`src/rtl/tsb_arb_pkg.sv`:
```
// ----------------------------------------------------------------------------
// tsb_arb_pkg
// Shared definitions for the tristate bus arbiter:
//   - tsb_state_e : arbiter FSM states
//   - width localparams for the largest supported configuration (N <= 16)
//   - onehot_encode / onehot_decode helpers. They work on the widest vector,
//     and callers zero-extend or truncate to their own N with size casts.
// ----------------------------------------------------------------------------
package tsb_arb_pkg;

    typedef enum logic [1:0] {
        IDLE  = 2'd0,
        GRANT = 2'd1,
        TURN  = 2'd2,
        PARK  = 2'd3
    } tsb_state_e;

    localparam int TSB_MAX_N    = 16;
    localparam int TSB_MAX_ID_W = $clog2(TSB_MAX_N);

    // Index -> one-hot vector.
    function automatic logic [TSB_MAX_N-1:0] onehot_encode(input logic [TSB_MAX_ID_W-1:0] idx);
        logic [TSB_MAX_N-1:0] vec;
        vec      = {TSB_MAX_N{1'b0}};
        vec[idx] = 1'b1;
        return vec;
    endfunction

    // One-hot vector -> index; an all-zero vector decodes to 0.
    function automatic logic [TSB_MAX_ID_W-1:0] onehot_decode(input logic [TSB_MAX_N-1:0] vec);
        logic [TSB_MAX_ID_W-1:0] idx;
        idx = {TSB_MAX_ID_W{1'b0}};
        for (int i = 0; i < TSB_MAX_N; i++) begin
            if (vec[i]) begin
                idx = TSB_MAX_ID_W'(i);
            end else begin
                idx = idx;
            end
        end
        return idx;
    endfunction

endpackage

```
`src/rtl/tristate_bus_arbiter_rr_pick.sv`:
```
// ----------------------------------------------------------------------------
// rr_pick
// Combinational round-robin picker. Starting just above rr_ptr and wrapping
// modulo N, returns the first requester whose req bit is set.
// Ports:
//   req    [N-1:0]          request vector
//   rr_ptr [$clog2(N)-1:0]  last owner; it gets the lowest priority
//   winner [$clog2(N)-1:0]  selected index (0 when nothing is found)
//   found                   high when any req bit is set
// ----------------------------------------------------------------------------
module rr_pick #(
    parameter int N = 4
) (
    input  logic [N-1:0]         req,
    input  logic [$clog2(N)-1:0] rr_ptr,
    output logic [$clog2(N)-1:0] winner,
    output logic                 found
);

    localparam int ID_W = $clog2(N);
    // One extra bit so that rr_ptr + k (at most 2N-1) cannot overflow.
    localparam logic [ID_W:0] N_W = (ID_W + 1)'(N);

    logic [ID_W:0] sum_s;
    logic [ID_W:0] idx_s;

    // First set request above rr_ptr, scanning with a wrap at N (N need not be a power of two).
    always_comb begin
        winner = {ID_W{1'b0}};
        found  = 1'b0;
        sum_s  = {(ID_W + 1){1'b0}};
        idx_s  = {(ID_W + 1){1'b0}};
        for (int k = 1; k <= N; k++) begin
            sum_s = {1'b0, rr_ptr} + (ID_W + 1)'(k);
            if (sum_s >= N_W) begin
                idx_s = sum_s - N_W;
            end else begin
                idx_s = sum_s;
            end
            if (!found && req[idx_s[ID_W-1:0]]) begin
                found  = 1'b1;
                winner = idx_s[ID_W-1:0];
            end else begin
                found  = found;
                winner = winner;
            end
        end
    end

endmodule

```
`src/rtl/tristate_bus_arbiter.sv`:
```
// ----------------------------------------------------------------------------
// tristate_bus_arbiter
// Round-robin arbiter that shares one tristate bus among N requesters. It
// produces registered one-hot drive enables and enforces break-before-make:
// after any owner change the bus is left undriven for DEAD_CYCLES turnaround
// cycles, followed by one IDLE cycle in which the next winner is picked.
//
// Parameters:
//   N           number of requesters (2..16)
//   MAX_HOLD    grant cycles after which an owner is revoked if others wait
//   DEAD_CYCLES all-off turnaround cycles between owners
// Ports:
//   clk        rising-edge clock
//   rst        synchronous active-high reset
//   req        per-requester level request
//   drv_en     one-hot-or-zero tristate enables (registered)
//   gnt_valid  |drv_en (registered)
//   gnt_id     owner index, 0 when gnt_valid is low (registered)
//   turn       high during turnaround (registered)
//
// Build option: define TSB_ARB_PARK_EN so that an owner releasing with no other
// request pending is parked (its driver stays enabled and holds the bus at a
// defined level) instead of tristating the bus.
// ----------------------------------------------------------------------------
module tristate_bus_arbiter #(
    parameter int N           = 4,
    parameter int MAX_HOLD    = 8,
    parameter int DEAD_CYCLES = 1
) (
    input  logic                 clk,
    input  logic                 rst,
    input  logic [N-1:0]         req,
    output logic [N-1:0]         drv_en,
    output logic                 gnt_valid,
    output logic [$clog2(N)-1:0] gnt_id,
    output logic                 turn
);

    import tsb_arb_pkg::*;

    localparam int ID_W   = $clog2(N);
    localparam int HOLD_W = $clog2(MAX_HOLD + 1);
    localparam int DEAD_W = $clog2(DEAD_CYCLES + 1);

    localparam logic [ID_W-1:0]   LAST_ID    = ID_W'(N - 1);
    localparam logic [HOLD_W-1:0] HOLD_ZERO  = HOLD_W'(0);
    localparam logic [HOLD_W-1:0] HOLD_ONE   = HOLD_W'(1);
    localparam logic [HOLD_W-1:0] HOLD_LIMIT = HOLD_W'(MAX_HOLD - 1);
    localparam logic [HOLD_W-1:0] HOLD_SAT   = HOLD_W'(MAX_HOLD);
    localparam logic [DEAD_W-1:0] DEAD_ZERO  = DEAD_W'(0);
    localparam logic [DEAD_W-1:0] DEAD_ONE   = DEAD_W'(1);
    localparam logic [DEAD_W-1:0] DEAD_LAST  = DEAD_W'(DEAD_CYCLES - 1);

    tsb_state_e        state_r,    state_s;
    logic [ID_W-1:0]   owner_r,    owner_s;
    logic [ID_W-1:0]   rr_ptr_r,   rr_ptr_s;
    logic [HOLD_W-1:0] hold_cnt_r, hold_cnt_s;
    logic [DEAD_W-1:0] dead_cnt_r, dead_cnt_s;
    logic [N-1:0]      drv_en_s;
    logic              turn_s;
    logic [ID_W-1:0]   gnt_id_s;

    logic [ID_W-1:0]   winner_s;
    logic              found_s;
    logic [N-1:0]      owner_mask_s;
    logic [N-1:0]      winner_mask_s;
    logic              owner_req_s;
    logic              others_s;

    rr_pick #(
        .N (N)
    ) u_rr_pick (
        .req    (req),
        .rr_ptr (rr_ptr_r),
        .winner (winner_s),
        .found  (found_s)
    );

    // Masks of the current owner and the picker's winner; who else is waiting.
    always_comb begin
        owner_mask_s  = N'(onehot_encode(TSB_MAX_ID_W'(owner_r)));
        winner_mask_s = N'(onehot_encode(TSB_MAX_ID_W'(winner_s)));
        owner_req_s   = |(req & owner_mask_s);
        others_s      = |(req & ~owner_mask_s);
    end

    // Next-state logic; drv_en_s/turn_s describe the cycle after the next edge.
    always_comb begin
        state_s    = state_r;
        owner_s    = owner_r;
        rr_ptr_s   = rr_ptr_r;
        hold_cnt_s = hold_cnt_r;
        dead_cnt_s = dead_cnt_r;
        drv_en_s   = {N{1'b0}};
        turn_s     = 1'b0;

        case (state_r)
            IDLE: begin
                if (found_s) begin
                    state_s    = GRANT;
                    owner_s    = winner_s;
                    hold_cnt_s = HOLD_ZERO;
                    drv_en_s   = winner_mask_s;
                end else begin
                    state_s    = IDLE;
                end
            end

            GRANT: begin
                if (!owner_req_s) begin
                    rr_ptr_s   = owner_r;
                    hold_cnt_s = HOLD_ZERO;
`ifdef TSB_ARB_PARK_EN
                    if (!others_s) begin
                        state_s  = PARK;
                        drv_en_s = owner_mask_s;
                    end else begin
                        state_s  = TURN;
                        turn_s   = 1'b1;
                    end
`else
                    state_s    = TURN;
                    turn_s     = 1'b1;
`endif
                end else if (others_s && (hold_cnt_r >= HOLD_LIMIT)) begin
                    // ">=" also revokes at once when the counter already saturated
                    // while this owner was alone on the bus.
                    state_s    = TURN;
                    turn_s     = 1'b1;
                    rr_ptr_s   = owner_r;
                    hold_cnt_s = HOLD_ZERO;
                end else begin
                    drv_en_s   = owner_mask_s;
                    if (hold_cnt_r != HOLD_SAT) begin
                        hold_cnt_s = hold_cnt_r + HOLD_ONE;
                    end else begin
                        hold_cnt_s = hold_cnt_r;
                    end
                end
            end

            TURN: begin
                if (dead_cnt_r == DEAD_LAST) begin
                    state_s    = IDLE;
                    dead_cnt_s = DEAD_ZERO;
                end else begin
                    state_s    = TURN;
                    dead_cnt_s = dead_cnt_r + DEAD_ONE;
                    turn_s     = 1'b1;
                end
            end

            PARK: begin
`ifdef TSB_ARB_PARK_EN
                // Someone else wins over the parked owner re-requesting.
                if (others_s) begin
                    state_s    = TURN;
                    turn_s     = 1'b1;
                end else if (owner_req_s) begin
                    state_s    = GRANT;
                    hold_cnt_s = HOLD_ZERO;
                    drv_en_s   = owner_mask_s;
                end else begin
                    state_s    = PARK;
                    drv_en_s   = owner_mask_s;
                end
`else
                state_s = IDLE;
`endif
            end

            default: begin
                state_s = IDLE;
            end
        endcase
    end

    // Grant index taken from the enables that get registered at this edge.
    always_comb begin
        gnt_id_s = ID_W'(onehot_decode(TSB_MAX_N'(drv_en_s)));
    end

    // State, counters and registered outputs.
    always_ff @(posedge clk) begin
        if (rst) begin
            state_r    <= IDLE;
            owner_r    <= {ID_W{1'b0}};
            rr_ptr_r   <= LAST_ID;
            hold_cnt_r <= HOLD_ZERO;
            dead_cnt_r <= DEAD_ZERO;
            drv_en     <= {N{1'b0}};
            gnt_valid  <= 1'b0;
            gnt_id     <= {ID_W{1'b0}};
            turn       <= 1'b0;
        end else begin
            state_r    <= state_s;
            owner_r    <= owner_s;
            rr_ptr_r   <= rr_ptr_s;
            hold_cnt_r <= hold_cnt_s;
            dead_cnt_r <= dead_cnt_s;
            drv_en     <= drv_en_s;
            gnt_valid  <= |drv_en_s;
            gnt_id     <= gnt_id_s;
            turn       <= turn_s;
        end
    end

endmodule

```
`config.mk`:
```
export PLATFORM = ihp-sg13g2
export DESIGN_NAME = tristate_bus_arbiter
export DESIGN_NICKNAME = d
export VERILOG_FILES = /design/src/rtl/tsb_arb_pkg.sv /design/src/rtl/tristate_bus_arbiter_rr_pick.sv /design/src/rtl/tristate_bus_arbiter.sv
export SDC_FILE = /design/constraint.sdc
export NUM_CORES = 1
export LEC_CHECK = 0
export ABC_AREA = 1
export ABC_CLOCK_PERIOD_IN_PS = 1150
export BUFFER_PORTS_ARGS = -buffer_cell sg13g2_buf_1
export CORE_UTILIZATION = 30
export DETAILED_ROUTE_END_ITERATION = 8
export PLACE_DENSITY = 0.55
export SLEW_MARGIN = 10
export SYNTH_ARGS = -nofsm -noshare
export SYNTH_HDL_FRONTEND = slang
export SYNTH_SLANG_ARGS = --single-unit
```
`constraint.sdc`:
```
create_clock -name clk -period 1.15 [get_ports clk]
set_clock_uncertainty 0.2 [all_clocks]
set_input_delay 0.23 -clock clk [delete_from_list [all_inputs] [get_ports clk]]
set_output_delay 0.23 -clock clk [all_outputs]
set_load 0.1 [all_outputs]
```
==> flow_metrics.env, run 1 <==
export IMPL_outcome="finished with violations"
export IMPL_violations="setup timing"
export IMPL_taps=0
export IMPL_maxCapViolCount=0
export IMPL_final_cell_mix="buf_1 (52), nand2_1 (27), inv_1 (20), nand2_2 (20), tiehi (18)"
export IMPL_path_class="flip-flop to flip-flop"
export IMPL_fill_cells=417
export IMPL_power_w=0.00291
export IMPL_drt_first_pass_iters=4
export IMPL_cts_path_max_buffers=2
export IMPL_wl_metal2_mm=2.24
export IMPL_p_per_area_nw_per_um2=988
export IMPL_routed_wirelength_mm=3.80
export IMPL_ys_flop_type="dfrbpq_1"
export IMPL_nNetsFinal=253
export IMPL_hold_viol_final=0
export IMPL_critPathLaunchType="flip-flop"
export IMPL_grt_start_max_net_pins=9
export IMPL_grt_pass1_vias=1142
export IMPL_fmax_ghz=0.713
export IMPL_fin_hold_ws_ps=37.3
export IMPL_antenna_found_initial=0
export IMPL_ios=14
export IMPL_ys_ff_latch=18
export IMPL_critPathSlowestCell="dfrbpq_2"
export IMPL_grt_overflow=0
export IMPL_worstPathMaxFanout=8
export IMPL_clk_pin_slew_worst_paths_ps=40
export IMPL_route_metal3_wl_mm=1.49
export IMPL_grt_use_total_pct=3.75
export IMPL_slew_viol_final=0
export IMPL_place_ws_ps=-257
export IMPL_drc=0
export IMPL_core_region_area_um2=6590
export IMPL_critPathRequiredTime_ps=1010
export IMPL_synth_top_area_cell="dfrbpq_1"
export IMPL_finalSetupViolCount=18
export IMPL_io_buffer_count=13
export IMPL_synth_top_area_share_pct=42.1
export IMPL_multiInputGateArea_um2=1110
export IMPL_die_area_um2=14100
export IMPL_die_height_um=119
export IMPL_area_growth_syn_to_layout_pct=40.4
export IMPL_fanout_violations=0
export IMPL_start_util_pct=31.8
export IMPL_rsz0062_at_grt="yes"
export IMPL_peakVddDrop_mv=4.57
export IMPL_path_delay_family="simple AND/OR/NAND/NOR gates"
export IMPL_crit_top_cell="nand2_2"
export IMPL_worst_slew_pin_slew_ps=168
export IMPL_ys_types=25
export IMPL_syn_area_um2=2100
export IMPL_worstSkewPairLatency_ps=180
export IMPL_avgRoutedWirePerCell_um=15.3
export IMPL_max_slew_margin_pct=93.3
export IMPL_num_rows=21
export IMPL_slowest_delay_ps=270
export IMPL_gp_congestion=0.436
export IMPL_yosys_top_cells_area="dfrbpq_1 (42%), nand2_1 (14%), nor2_1 (6.9%)"
export IMPL_cts_tree="done"
export IMPL_final_common_cell="buf_1"
export IMPL_finalCritPeriodShare_pct=122
export IMPL_yosys_warnings=1
export IMPL_diodes=0
export IMPL_vias=1175
export IMPL_crit_chain="buf_2 > xnor2_1 > nand2_2 > nand2_1 > nand2_2 > nand2_2 > a21oi_2 > buf_1 > nor2_2 > a22oi_1 > nor2_1"
export IMPL_numCtsBuffers=5
export IMPL_ys_seq_area_share_pct=42.1
export IMPL_holdCritPathClass="input pin to flip-flop"
export IMPL_via_per_inst=4.74
export IMPL_drt_iter0_markers=55
export IMPL_ant_nets=0
export IMPL_metal4_length_um=68
export IMPL_clock_sinks=18
export IMPL_cts_max_level=2
export IMPL_p_leak_nw=241
export IMPL_postLayoutCoreUtil_pct=44.6
export IMPL_crit_path_end_kind="flip-flop"
export IMPL_postLayoutSetupSlackWorst_ps=-253
export IMPL_avgSynthCellArea_um2=13.3
export IMPL_syn_inst=158
export IMPL_drive_above_1_share_pct=26.2
export IMPL_grt_pass1_wl_mm=5.95
export IMPL_post_route_min_period_ps=1400
export IMPL_die_w_um=119
export IMPL_arrival_ps=1260
export IMPL_regArea_um2=887
export IMPL_critPathBufInv=2
export IMPL_root_buffer="buf_4"
export IMPL_dp_hpwl_mm=2.82
==> worst register-to-register path: cells and delay by family (launching register included) <==
family	cells	stage delay [ps]
flops	1	270
xor+xnor	1	100
simple gates	6	360
buf+inv	2	210
compound gates	2	140
==> per-layer routing <==
layer | vias to the layer above | share of wire [%] | GRT usage [%]
Metal5 | - | 0 | 0
Metal4 | 0 | 1.8 | 0
Metal3 | 12 | 39 | 5.51
Metal2 | 490 | 59 | 10.1
Metal1 | 673 | - | -
==> repair_timing <==
item	4_1_cts	5_1_grt
resized for setup	6	14
endpoints found under the setup margin	18	18
hold endpoints to repair	0	0
pin swaps	3	5
hold buffers	0	0
setup buffers	12	7
==> sequential cells by signal, summed over array words and instances (netlist names) <==
signal,flops
gnt_valid,1
owner_r,2
state_r,2
gnt_id,2
turn,1
hold_cnt_r,4
drv_en,4
rr_ptr_r,2
==> final timing paths <==
kind	startpoint	slack (ps)	to	cells after the start
worst max register to register	rr_ptr_r[0]$_SDFFE_PP1P_	-250	drv_en[0]$_SDFF_PP0_	11
worst min register to register	hold_cnt_r[0]$_SDFFE_PP0P_	170	hold_cnt_r[0]$_SDFFE_PP0P_	3
worst min-delay path	rst	40	state_r[0]$_SDFFE_PP0P_	2
worst max-delay path	rr_ptr_r[0]$_SDFFE_PP1P_	-250	drv_en[0]$_SDFF_PP0_	11
==> kinds of logic after synthesis <==
group / count (synthesis) / share of synthesized area, %
flops: 18 / 42.1
other cells: 1 / 0.346
xor+xnor: 4 / 2.77
buf+inv: 23 / 8.74
compound gates: 15 / 6.92
simple gates: 97 / 39.1
==> synth_stat cells (2+ instances only) <==
master and instances:
nor2_2 5, inv_1 18, nand2b_1 3, nand2_1 39
xor2_1 2, nor3_1 3, nor2_1 20, dfrbpq_1 18
inv_2 2, xnor2_1 2, nand3_1 11, a22oi_1 2
nand2_2 8, a21oi_1 10, nand4_1 4, o21ai_1 2
==> where the power goes <==
part           internal [W]  total [W]  switching [W]
logic              0.000563    0.00143       0.000870
registers           0.00107    0.00116      0.0000891
clock network      0.000174   0.000318       0.000143
==> cell type report <==
type / instances / area share (%)
Multi-Input combinational cell: 116 / 37.7
Clock inverter: 2 / 0.370
Inverter: 21 / 4.69
Clock buffer: 6 / 2.71
Tie cell: 18 / 4.44
Timing Repair Buffer: 67 / 20.0
Sequential cell: 18 / 30.1
==> through the flow <==
stage	instance area, um^2	instances	setup TNS, ps
2_1_floorplan	2250	175	-1040
3_3_place_gp	2620	221	-3900
3_5_place_dp	2620	221	-3860
4_1_cts	2830	241	-3130
5_1_grt	2940	248	-5160
6_report	2940	248	-3500
(Power assumes the default switching activity.)
==> run 2: changes to the inputs <==
ABC_AREA = default   (was 1)
PLACE_DENSITY = default   (was 0.55)
SKIP_LAST_GASP = 1   (was default)
==> run 2 against run 1 <==
Net effect: the flow still finishes with violations (setup timing); first-iteration DRC count up 49%; routed wire length down 5.6%; critical path type unchanged; sequential share of layout area up 4.9 points; sequential power down 20%; power down 44%; critical endpoint is now rr_ptr_r[1]$_SDFFE_PP1P_.
==> flow_metrics.env, run 2 <==
export IMPL_r2r_end="rr_ptr_r[1]$_SDFFE_PP1P_"
export IMPL_clock_sinks=18
export IMPL_finalInstanceArea_um2=2540
export IMPL_switching_share_pct=24.0
export IMPL_num_rows=20
export IMPL_hold_path_depth=3
export IMPL_cts_tree="done"
export IMPL_violations="setup timing"
export IMPL_critPathCapture="rr_ptr_r[1]$_SDFFE_PP1P_"
export IMPL_finalCritPeriodShare_pct=112
export IMPL_dpl_cell_area_um2=2380
export IMPL_avgRoutedWirePerCell_um=19.0
export IMPL_ant_nets=0
export IMPL_critPathLaunchType="flip-flop"
export IMPL_cts_path_max_buffers=2
export IMPL_yosysMostFrequentCell="dfrbpq_1"
export IMPL_die_area_um2=13000
export IMPL_arrival_ps=1150
export IMPL_numCtsBuffers=5
export IMPL_crit_path_end_kind="flip-flop"
export IMPL_grt_pass1_wl_mm=5.85
export IMPL_drt_first_pass_iters=2
export IMPL_metal4_length_um=84
export IMPL_grt_pass1_vias=1044
export IMPL_hold_viol_final=0
export IMPL_crit_chain="nand3_1 > nor2b_1 > or4_1 > a21oi_2 > mux2_1"
export IMPL_slowest_delay_ps=240
export IMPL_path_delay_family="simple AND/OR/NAND/NOR gates"
export IMPL_root_buffer="buf_4"
export IMPL_comb_power_share_pct=22.9
export IMPL_grt_start_max_net_pins=9
export IMPL_start_util_pct=31.6
export IMPL_timing_reg2reg_setup_slack_ps=-130
export IMPL_clk_pin_slew_worst_paths_ps=40
export IMPL_intPower_w=0.00123
export IMPL_routed_wirelength_mm=3.58
export IMPL_area_growth_syn_to_layout_pct=36.1
export IMPL_ys_types=30
export IMPL_fmax_ghz=0.779
export IMPL_setup_tns_ps=-1770
export IMPL_grt_use_total_pct=4.12
export IMPL_worstSkewPairLatency_ps=190
export IMPL_synth_top_cells_by_count="dfrbpq_1 (18), nand2_1 (11), a21oi_1 (10)"
export IMPL_fin_hold_ws_ps=96.9
export IMPL_highest_layer="Metal4"
export IMPL_p_leak_nw=221
export IMPL_drt_iter0_markers=82
export IMPL_p_per_area_nw_per_um2=637
export IMPL_dp_hpwl_mm=2.78
export IMPL_finalSetupViolCount=16
export IMPL_worstPathMaxFanout=4
export IMPL_numPlacedInstances=176
export IMPL_path_class="flip-flop to flip-flop"
export IMPL_synth_comb_area_leader="simple AND/OR/NAND/NOR gates"
export IMPL_critPathSlowestCell="or4_1"
export IMPL_postLayoutSetupSlackWorst_ps=-134
export IMPL_peakVddDrop_mv=2.76
export IMPL_diodes=0
export IMPL_route_metal3_wl_mm=1.53
export IMPL_antenna_found_initial=0
export IMPL_postLayoutCoreUtil_pct=43.0
export IMPL_yosys_top_cells_area="dfrbpq_1 (47%), a21oi_1 (4.9%), nand3_1 (4.4%)"
export IMPL_crit_start="hold_cnt_r[2]$_SDFFE_PP0P_"
export IMPL_instances_no_fill=189
export IMPL_drc=0
export IMPL_synth_top_area_share_pct=47.2
export IMPL_r2r_start="hold_cnt_r[2]$_SDFFE_PP0P_"
export IMPL_outcome="finished with violations"
export IMPL_synth_compound_area_share_pct=12.5
export IMPL_die_w_um=114
export IMPL_cts_max_level=2
export IMPL_core_region_area_um2=5910
export IMPL_ys_flop_type="dfrbpq_1"
export IMPL_post_route_min_period_ps=1280
export IMPL_max_slew_margin_pct=88.4
export IMPL_drive_above_1_share_pct=21.7
export IMPL_critPathRequiredTime_ps=1020
export IMPL_fill_cells=380
export IMPL_muxShareOfSynthArea_pct=5.92
export IMPL_yosys_warnings=1
export IMPL_p_sw_w=0.000389
export IMPL_syn_area_um2=1870
export IMPL_clockPowerShare_pct=19.5
export IMPL_wl_metal2_mm=1.97
export IMPL_fanout_violations=0
export IMPL_die_height_um=114
export IMPL_ys_ff_latch=18
export IMPL_maxCapViolCount=0
export IMPL_ios=14
export IMPL_nNetsFinal=194
export IMPL_ff2ff_path_depth=5
export IMPL_gp_congestion=0.491
export IMPL_grt_overflow=0
export IMPL_hold_buffers=0
export IMPL_avgSynthCellArea_um2=16.1
export IMPL_yosys_area_share_simple_pct=29.2
export IMPL_critPathBufInv=0
export IMPL_slew_viol_final=0
export IMPL_final_common_cell="buf_1"
export IMPL_reg_top3="drv_en: 4 flops, hold_cnt_r: 4 flops"
export IMPL_synth_xor_area_share_pct=0
export IMPL_io_buffer_count=13
export IMPL_synth_top_area_cell="dfrbpq_1"
export IMPL_taps=0
export IMPL_pwr_share_seq_pct=57.6
export IMPL_via_per_inst=5.58
export IMPL_worst_slew_pin_slew_ps=291
export IMPL_ys_seq_area_share_pct=47.2
export IMPL_syn_inst=116
export IMPL_rsz0062_at_grt="yes"
export IMPL_vias=1055
export IMPL_holdCritPathClass="input pin to flip-flop"
export IMPL_final_cell_mix="buf_1 (36), tiehi (18), buf_4 (15), dfrbpq_1 (12)"
export IMPL_crit_cells=5
[run 2: per-layer routing]
metal	vias up	track usage, %
Metal1	554	-
Metal2	484	11.0
Metal5	-	0
Metal4	0	0
Metal3	17	6.03
[run 2: what timing repair did]
item                       4_1_cts  5_1_grt
setup endpoints to repair       18       17
pin swaps                       11        9
setup buffers                    5        0
resized for setup                8        4
[run 2: cell type report]
type                            count  area (um^2)  share of cell area, %
Tie cell                           18          131                   5.14
Inverter                            8         43.5                   1.71
Multi-Input combinational cell     85          924                   36.3
Sequential cell                    18          893                   35.1
Clock inverter                      2         10.9                  0.428
Clock buffer                        6         79.8                   3.14
Timing Repair Buffer               52          463                   18.2
[run 2: power by group through the flow]
stage / clock [W] / combinational [W] / sequential (W)
finish: 0.000316 / 0.000371 / 0.000933
global route: 0.000357 / 0.000401 / 0.000936
global placement: 0 / 0.000345 / 0.000938
floorplan: 0 / 0.000145 / 0.00103
detailed placement: 0 / 0.000353 / 0.000940
CTS: 0.000325 / 0.000366 / 0.000933
[run 2: how the worst min path moves through the flow]
| stage | start | endpoint | slack (ps) |
|---|---|---|---|
| after global placement | hold_cnt_r[0]$_SDFFE_PP0P_ | hold_cnt_r[0]$_SDFFE_PP0P_ | 170 |
| after detailed placement | hold_cnt_r[0]$_SDFFE_PP0P_ | hold_cnt_r[0]$_SDFFE_PP0P_ | 180 |
| after floorplan | hold_cnt_r[0]$_SDFFE_PP0P_ | hold_cnt_r[0]$_SDFFE_PP0P_ | 90 |
| final | rst | hold_cnt_r[2]$_SDFFE_PP0P_ | 100 |
| after global routing | rst | hold_cnt_r[0]$_SDFFE_PP0P_ | 100 |
| after CTS | rst | hold_cnt_r[2]$_SDFFE_PP0P_ | 80 |
[run 2: worst reg2reg max path, stage delays in order, from the launching register on]
cell	delay, ps
dfrbpq_2	190
nand3_1	110
nor2b_1	100
or4_1	240
a21oi_2	130
mux2_1	200
[run 2: stage by stage]
step           setup slack (ps)  power, W
2_1_floorplan             -72.4   0.00117
3_3_place_gp               -219   0.00128
3_5_place_dp               -282   0.00129
4_1_cts                    -132   0.00162
5_1_grt                    -197   0.00169
6_report                   -134   0.00162
[run 2: kinds of logic (layout without fill, tap and decap cells)]
kind of cell,count (synthesis),after routing
buf+inv,12,68
flops,18,18
other cells,1,18
simple gates,56,56
mux,5,5
compound gates,24,24
==> run 3: changes to the inputs <==
CORE_AREA = 18 18 81 84   (was default)
CORE_UTILIZATION = default   (was 30)
DIE_AREA = 0 0 99 102   (was default)
PLACE_DENSITY = 0.72   (was default)
SKIP_CTS_REPAIR_TIMING = 1   (was default)
==> run 3 against run 2 <==
Net effect: the flow still finishes with violations (setup timing); clock power decreased by 25%; die area decreased by 22%; register-to-register slack got worse by 40 ps; combinational power about the same; global-route usage increased by 1.1 points; critical path depth increased by 1; core utilization increased by 20 points.
==> flow_metrics.env, run 3 (same netlist as run 2, synthesis figures left out) <==
export IMPL_io_buffer_count=13
export IMPL_post_route_min_period_ps=1320
export IMPL_grt_use_total_pct=5.23
export IMPL_rsz0062_at_grt="yes"
export IMPL_grt_pass1_wl_mm=5.76
export IMPL_die_height_um=102
export IMPL_critPathRequiredTime_ps=1040
export IMPL_critPathSlowestCell="dfrbpq_2"
export IMPL_critPathLaunchType="flip-flop"
export IMPL_postLayoutSetupSlackWorst_ps=-170
export IMPL_cts_tree="done"
export IMPL_instances_no_fill=189
export IMPL_cts_path_max_buffers=2
export IMPL_grt_pass1_vias=999
export IMPL_area_growth_syn_to_layout_pct=34.6
export IMPL_finalCritPeriodShare_pct=115
export IMPL_slew_viol_final=0
export IMPL_outcome="finished with violations"
export IMPL_antenna_found_initial=0
export IMPL_crit_cells=6
export IMPL_clock_sinks=18
export IMPL_finalInstanceArea_um2=2510
export IMPL_regArea_um2=891
export IMPL_dpl_cell_area_um2=2370
export IMPL_worstSkewPairLatency_ps=190
export IMPL_root_buffer="buf_2"
export IMPL_ant_nets=0
export IMPL_avgRoutedWirePerCell_um=18.2
export IMPL_place_ws_ps=-298
export IMPL_drc=0
export IMPL_cts_max_level=2
export IMPL_nNetsFinal=194
export IMPL_p_leak_nw=107
export IMPL_reg_top3="drv_en: 4 flops, hold_cnt_r: 4 flops"
export IMPL_diodes=0
export IMPL_path_delay_family="multiplexers"
export IMPL_grt_start_max_net_pins=9
export IMPL_drt_first_pass_iters=4
export IMPL_finalSetupViolCount=16
export IMPL_fanout_violations=0
export IMPL_grt_overflow=0
export IMPL_drt_iter0_markers=70
export IMPL_crit_chain="mux2_1 > nor4_2 > or4_1 > buf_1 > a21oi_2 > mux2_1"
export IMPL_r2r_start="owner_r[1]$_SDFFE_PP0P_"
export IMPL_fmax_ghz=0.758
export IMPL_crit_path_end_kind="flip-flop"
export IMPL_worst_slew_pin_slew_ps=258
export IMPL_numPlacedInstances=174
export IMPL_timing_reg2reg_setup_slack_ps=-170
export IMPL_crit_top_cell="mux2_1"
export IMPL_taps=0
export IMPL_numCtsBuffers=5
export IMPL_crit_start="owner_r[1]$_SDFFE_PP0P_"
export IMPL_violations="setup timing"
export IMPL_core_region_area_um2=4010
export IMPL_final_common_cell="buf_1"
export IMPL_final_cell_mix="buf_1 (40), tiehi (18), dfrbpq_1 (13), inv_1 (10), nand2_1 (10)"
export IMPL_slowest_delay_ps=220
export IMPL_fill_cells=208
export IMPL_num_rows=17
export IMPL_dp_hpwl_mm=2.73
export IMPL_via_per_inst=5.47
export IMPL_p_per_area_nw_per_um2=612
export IMPL_ios=14
export IMPL_gp_congestion=0.511
export IMPL_ff2ff_path_depth=6
export IMPL_start_util_pct=46.6
export IMPL_critPathCapture="rr_ptr_r[0]$_SDFFE_PP1P_"
export IMPL_routed_wirelength_mm=3.45
export IMPL_arrival_ps=1210
export IMPL_holdCritPathClass="input pin to flip-flop"
export IMPL_multiInputGateArea_um2=922
export IMPL_path_class="flip-flop to flip-flop"
export IMPL_drive_above_1_share_pct=19.0
export IMPL_vias=1033
export IMPL_maxCapViolCount=0
export IMPL_max_slew_margin_pct=89.7
export IMPL_hold_viol_final=0
export IMPL_die_area_um2=10100
export IMPL_worstPathMaxFanout=5
export IMPL_r2r_end="rr_ptr_r[0]$_SDFFE_PP1P_"
export IMPL_die_w_um=99
export IMPL_clk_pin_slew_worst_paths_ps=60
export IMPL_critPathBufInv=1
export IMPL_peakVddDrop_mv=3.07
==> run 3: cell types whose count changed in the layout (fill, tap and decap cells not counted) <==
cell      change
a21oi_2       -1
dfrbpq_2      -1
buf_1         +4
buf_4         -6
a21oi_1       +1
nor2_2        +1
buf_8         +1
dfrbpq_1      +1
nor2_1        -1
buf_2         +1
==> run 3: worst min path at each step <==
stage / startpoint / end / slack [ps] / cells past startpoint
2_1_floorplan: hold_cnt_r[0]$_SDFFE_PP0P_ / hold_cnt_r[0]$_SDFFE_PP0P_ / 90 / 2
3_3_place_gp: hold_cnt_r[0]$_SDFFE_PP0P_ / hold_cnt_r[0]$_SDFFE_PP0P_ / 170 / 3
3_5_place_dp: hold_cnt_r[2]$_SDFFE_PP0P_ / hold_cnt_r[2]$_SDFFE_PP0P_ / 190 / 3
4_1_cts: rst / hold_cnt_r[2]$_SDFFE_PP0P_ / 50 / 2
5_1_grt: rst / hold_cnt_r[2]$_SDFFE_PP0P_ / 40 / 2
6_report: rst / hold_cnt_r[2]$_SDFFE_PP0P_ / 60 / 2
==> run 3: layer usage <==
layer   vias up  wire length [um]  GRT usage (%)
Metal1      551                 -              -
Metal2      448              1900           14.4
Metal3       34              1330           6.84
Metal4        0               216          0.470
Metal5        -                 0              0
==> run 3: layout make-up <==
| type | instances | share of cell area [%] |
|---|---|---|
| Inverter | 8 | 1.73 |
| Clock inverter | 2 | 0.433 |
| Multi-Input combinational cell | 85 | 36.7 |
| Clock buffer | 6 | 2.09 |
| Timing Repair Buffer | 52 | 18.5 |
| Tie cell | 18 | 5.19 |
| Sequential cell | 18 | 35.4 |
==> run 3: per-stage QoR <==
step	total power (W)	setup TNS [ps]	hold WS, ps	util (%)
2_1_floorplan	0.00117	-272	90.3	-
3_3_place_gp	0.00128	-3390	169	59.1
3_5_place_dp	0.00129	-4250	187	59.1
4_1_cts	0.00153	-2460	53.1	60.7
5_1_grt	0.00161	-3400	43.4	62.7
6_report	0.00154	-1900	58.0	62.7
==> run 3: report_power, final <==
| group | internal [W] | switching (W) | total [W] |
|---|---|---|---|
| clock network | 0.000101 | 0.000137 | 0.000238 |
| registers | 0.000906 | 0.0000228 | 0.000929 |
| logic | 0.000147 | 0.000224 | 0.000371 |
==> run 3: worst reg2reg max path, stage delays in order (launching register included) <==
cell	delay (ps)
dfrbpq_2	220
mux2_1	160
nor4_2	40
or4_1	220
buf_1	90
a21oi_2	110
mux2_1	190
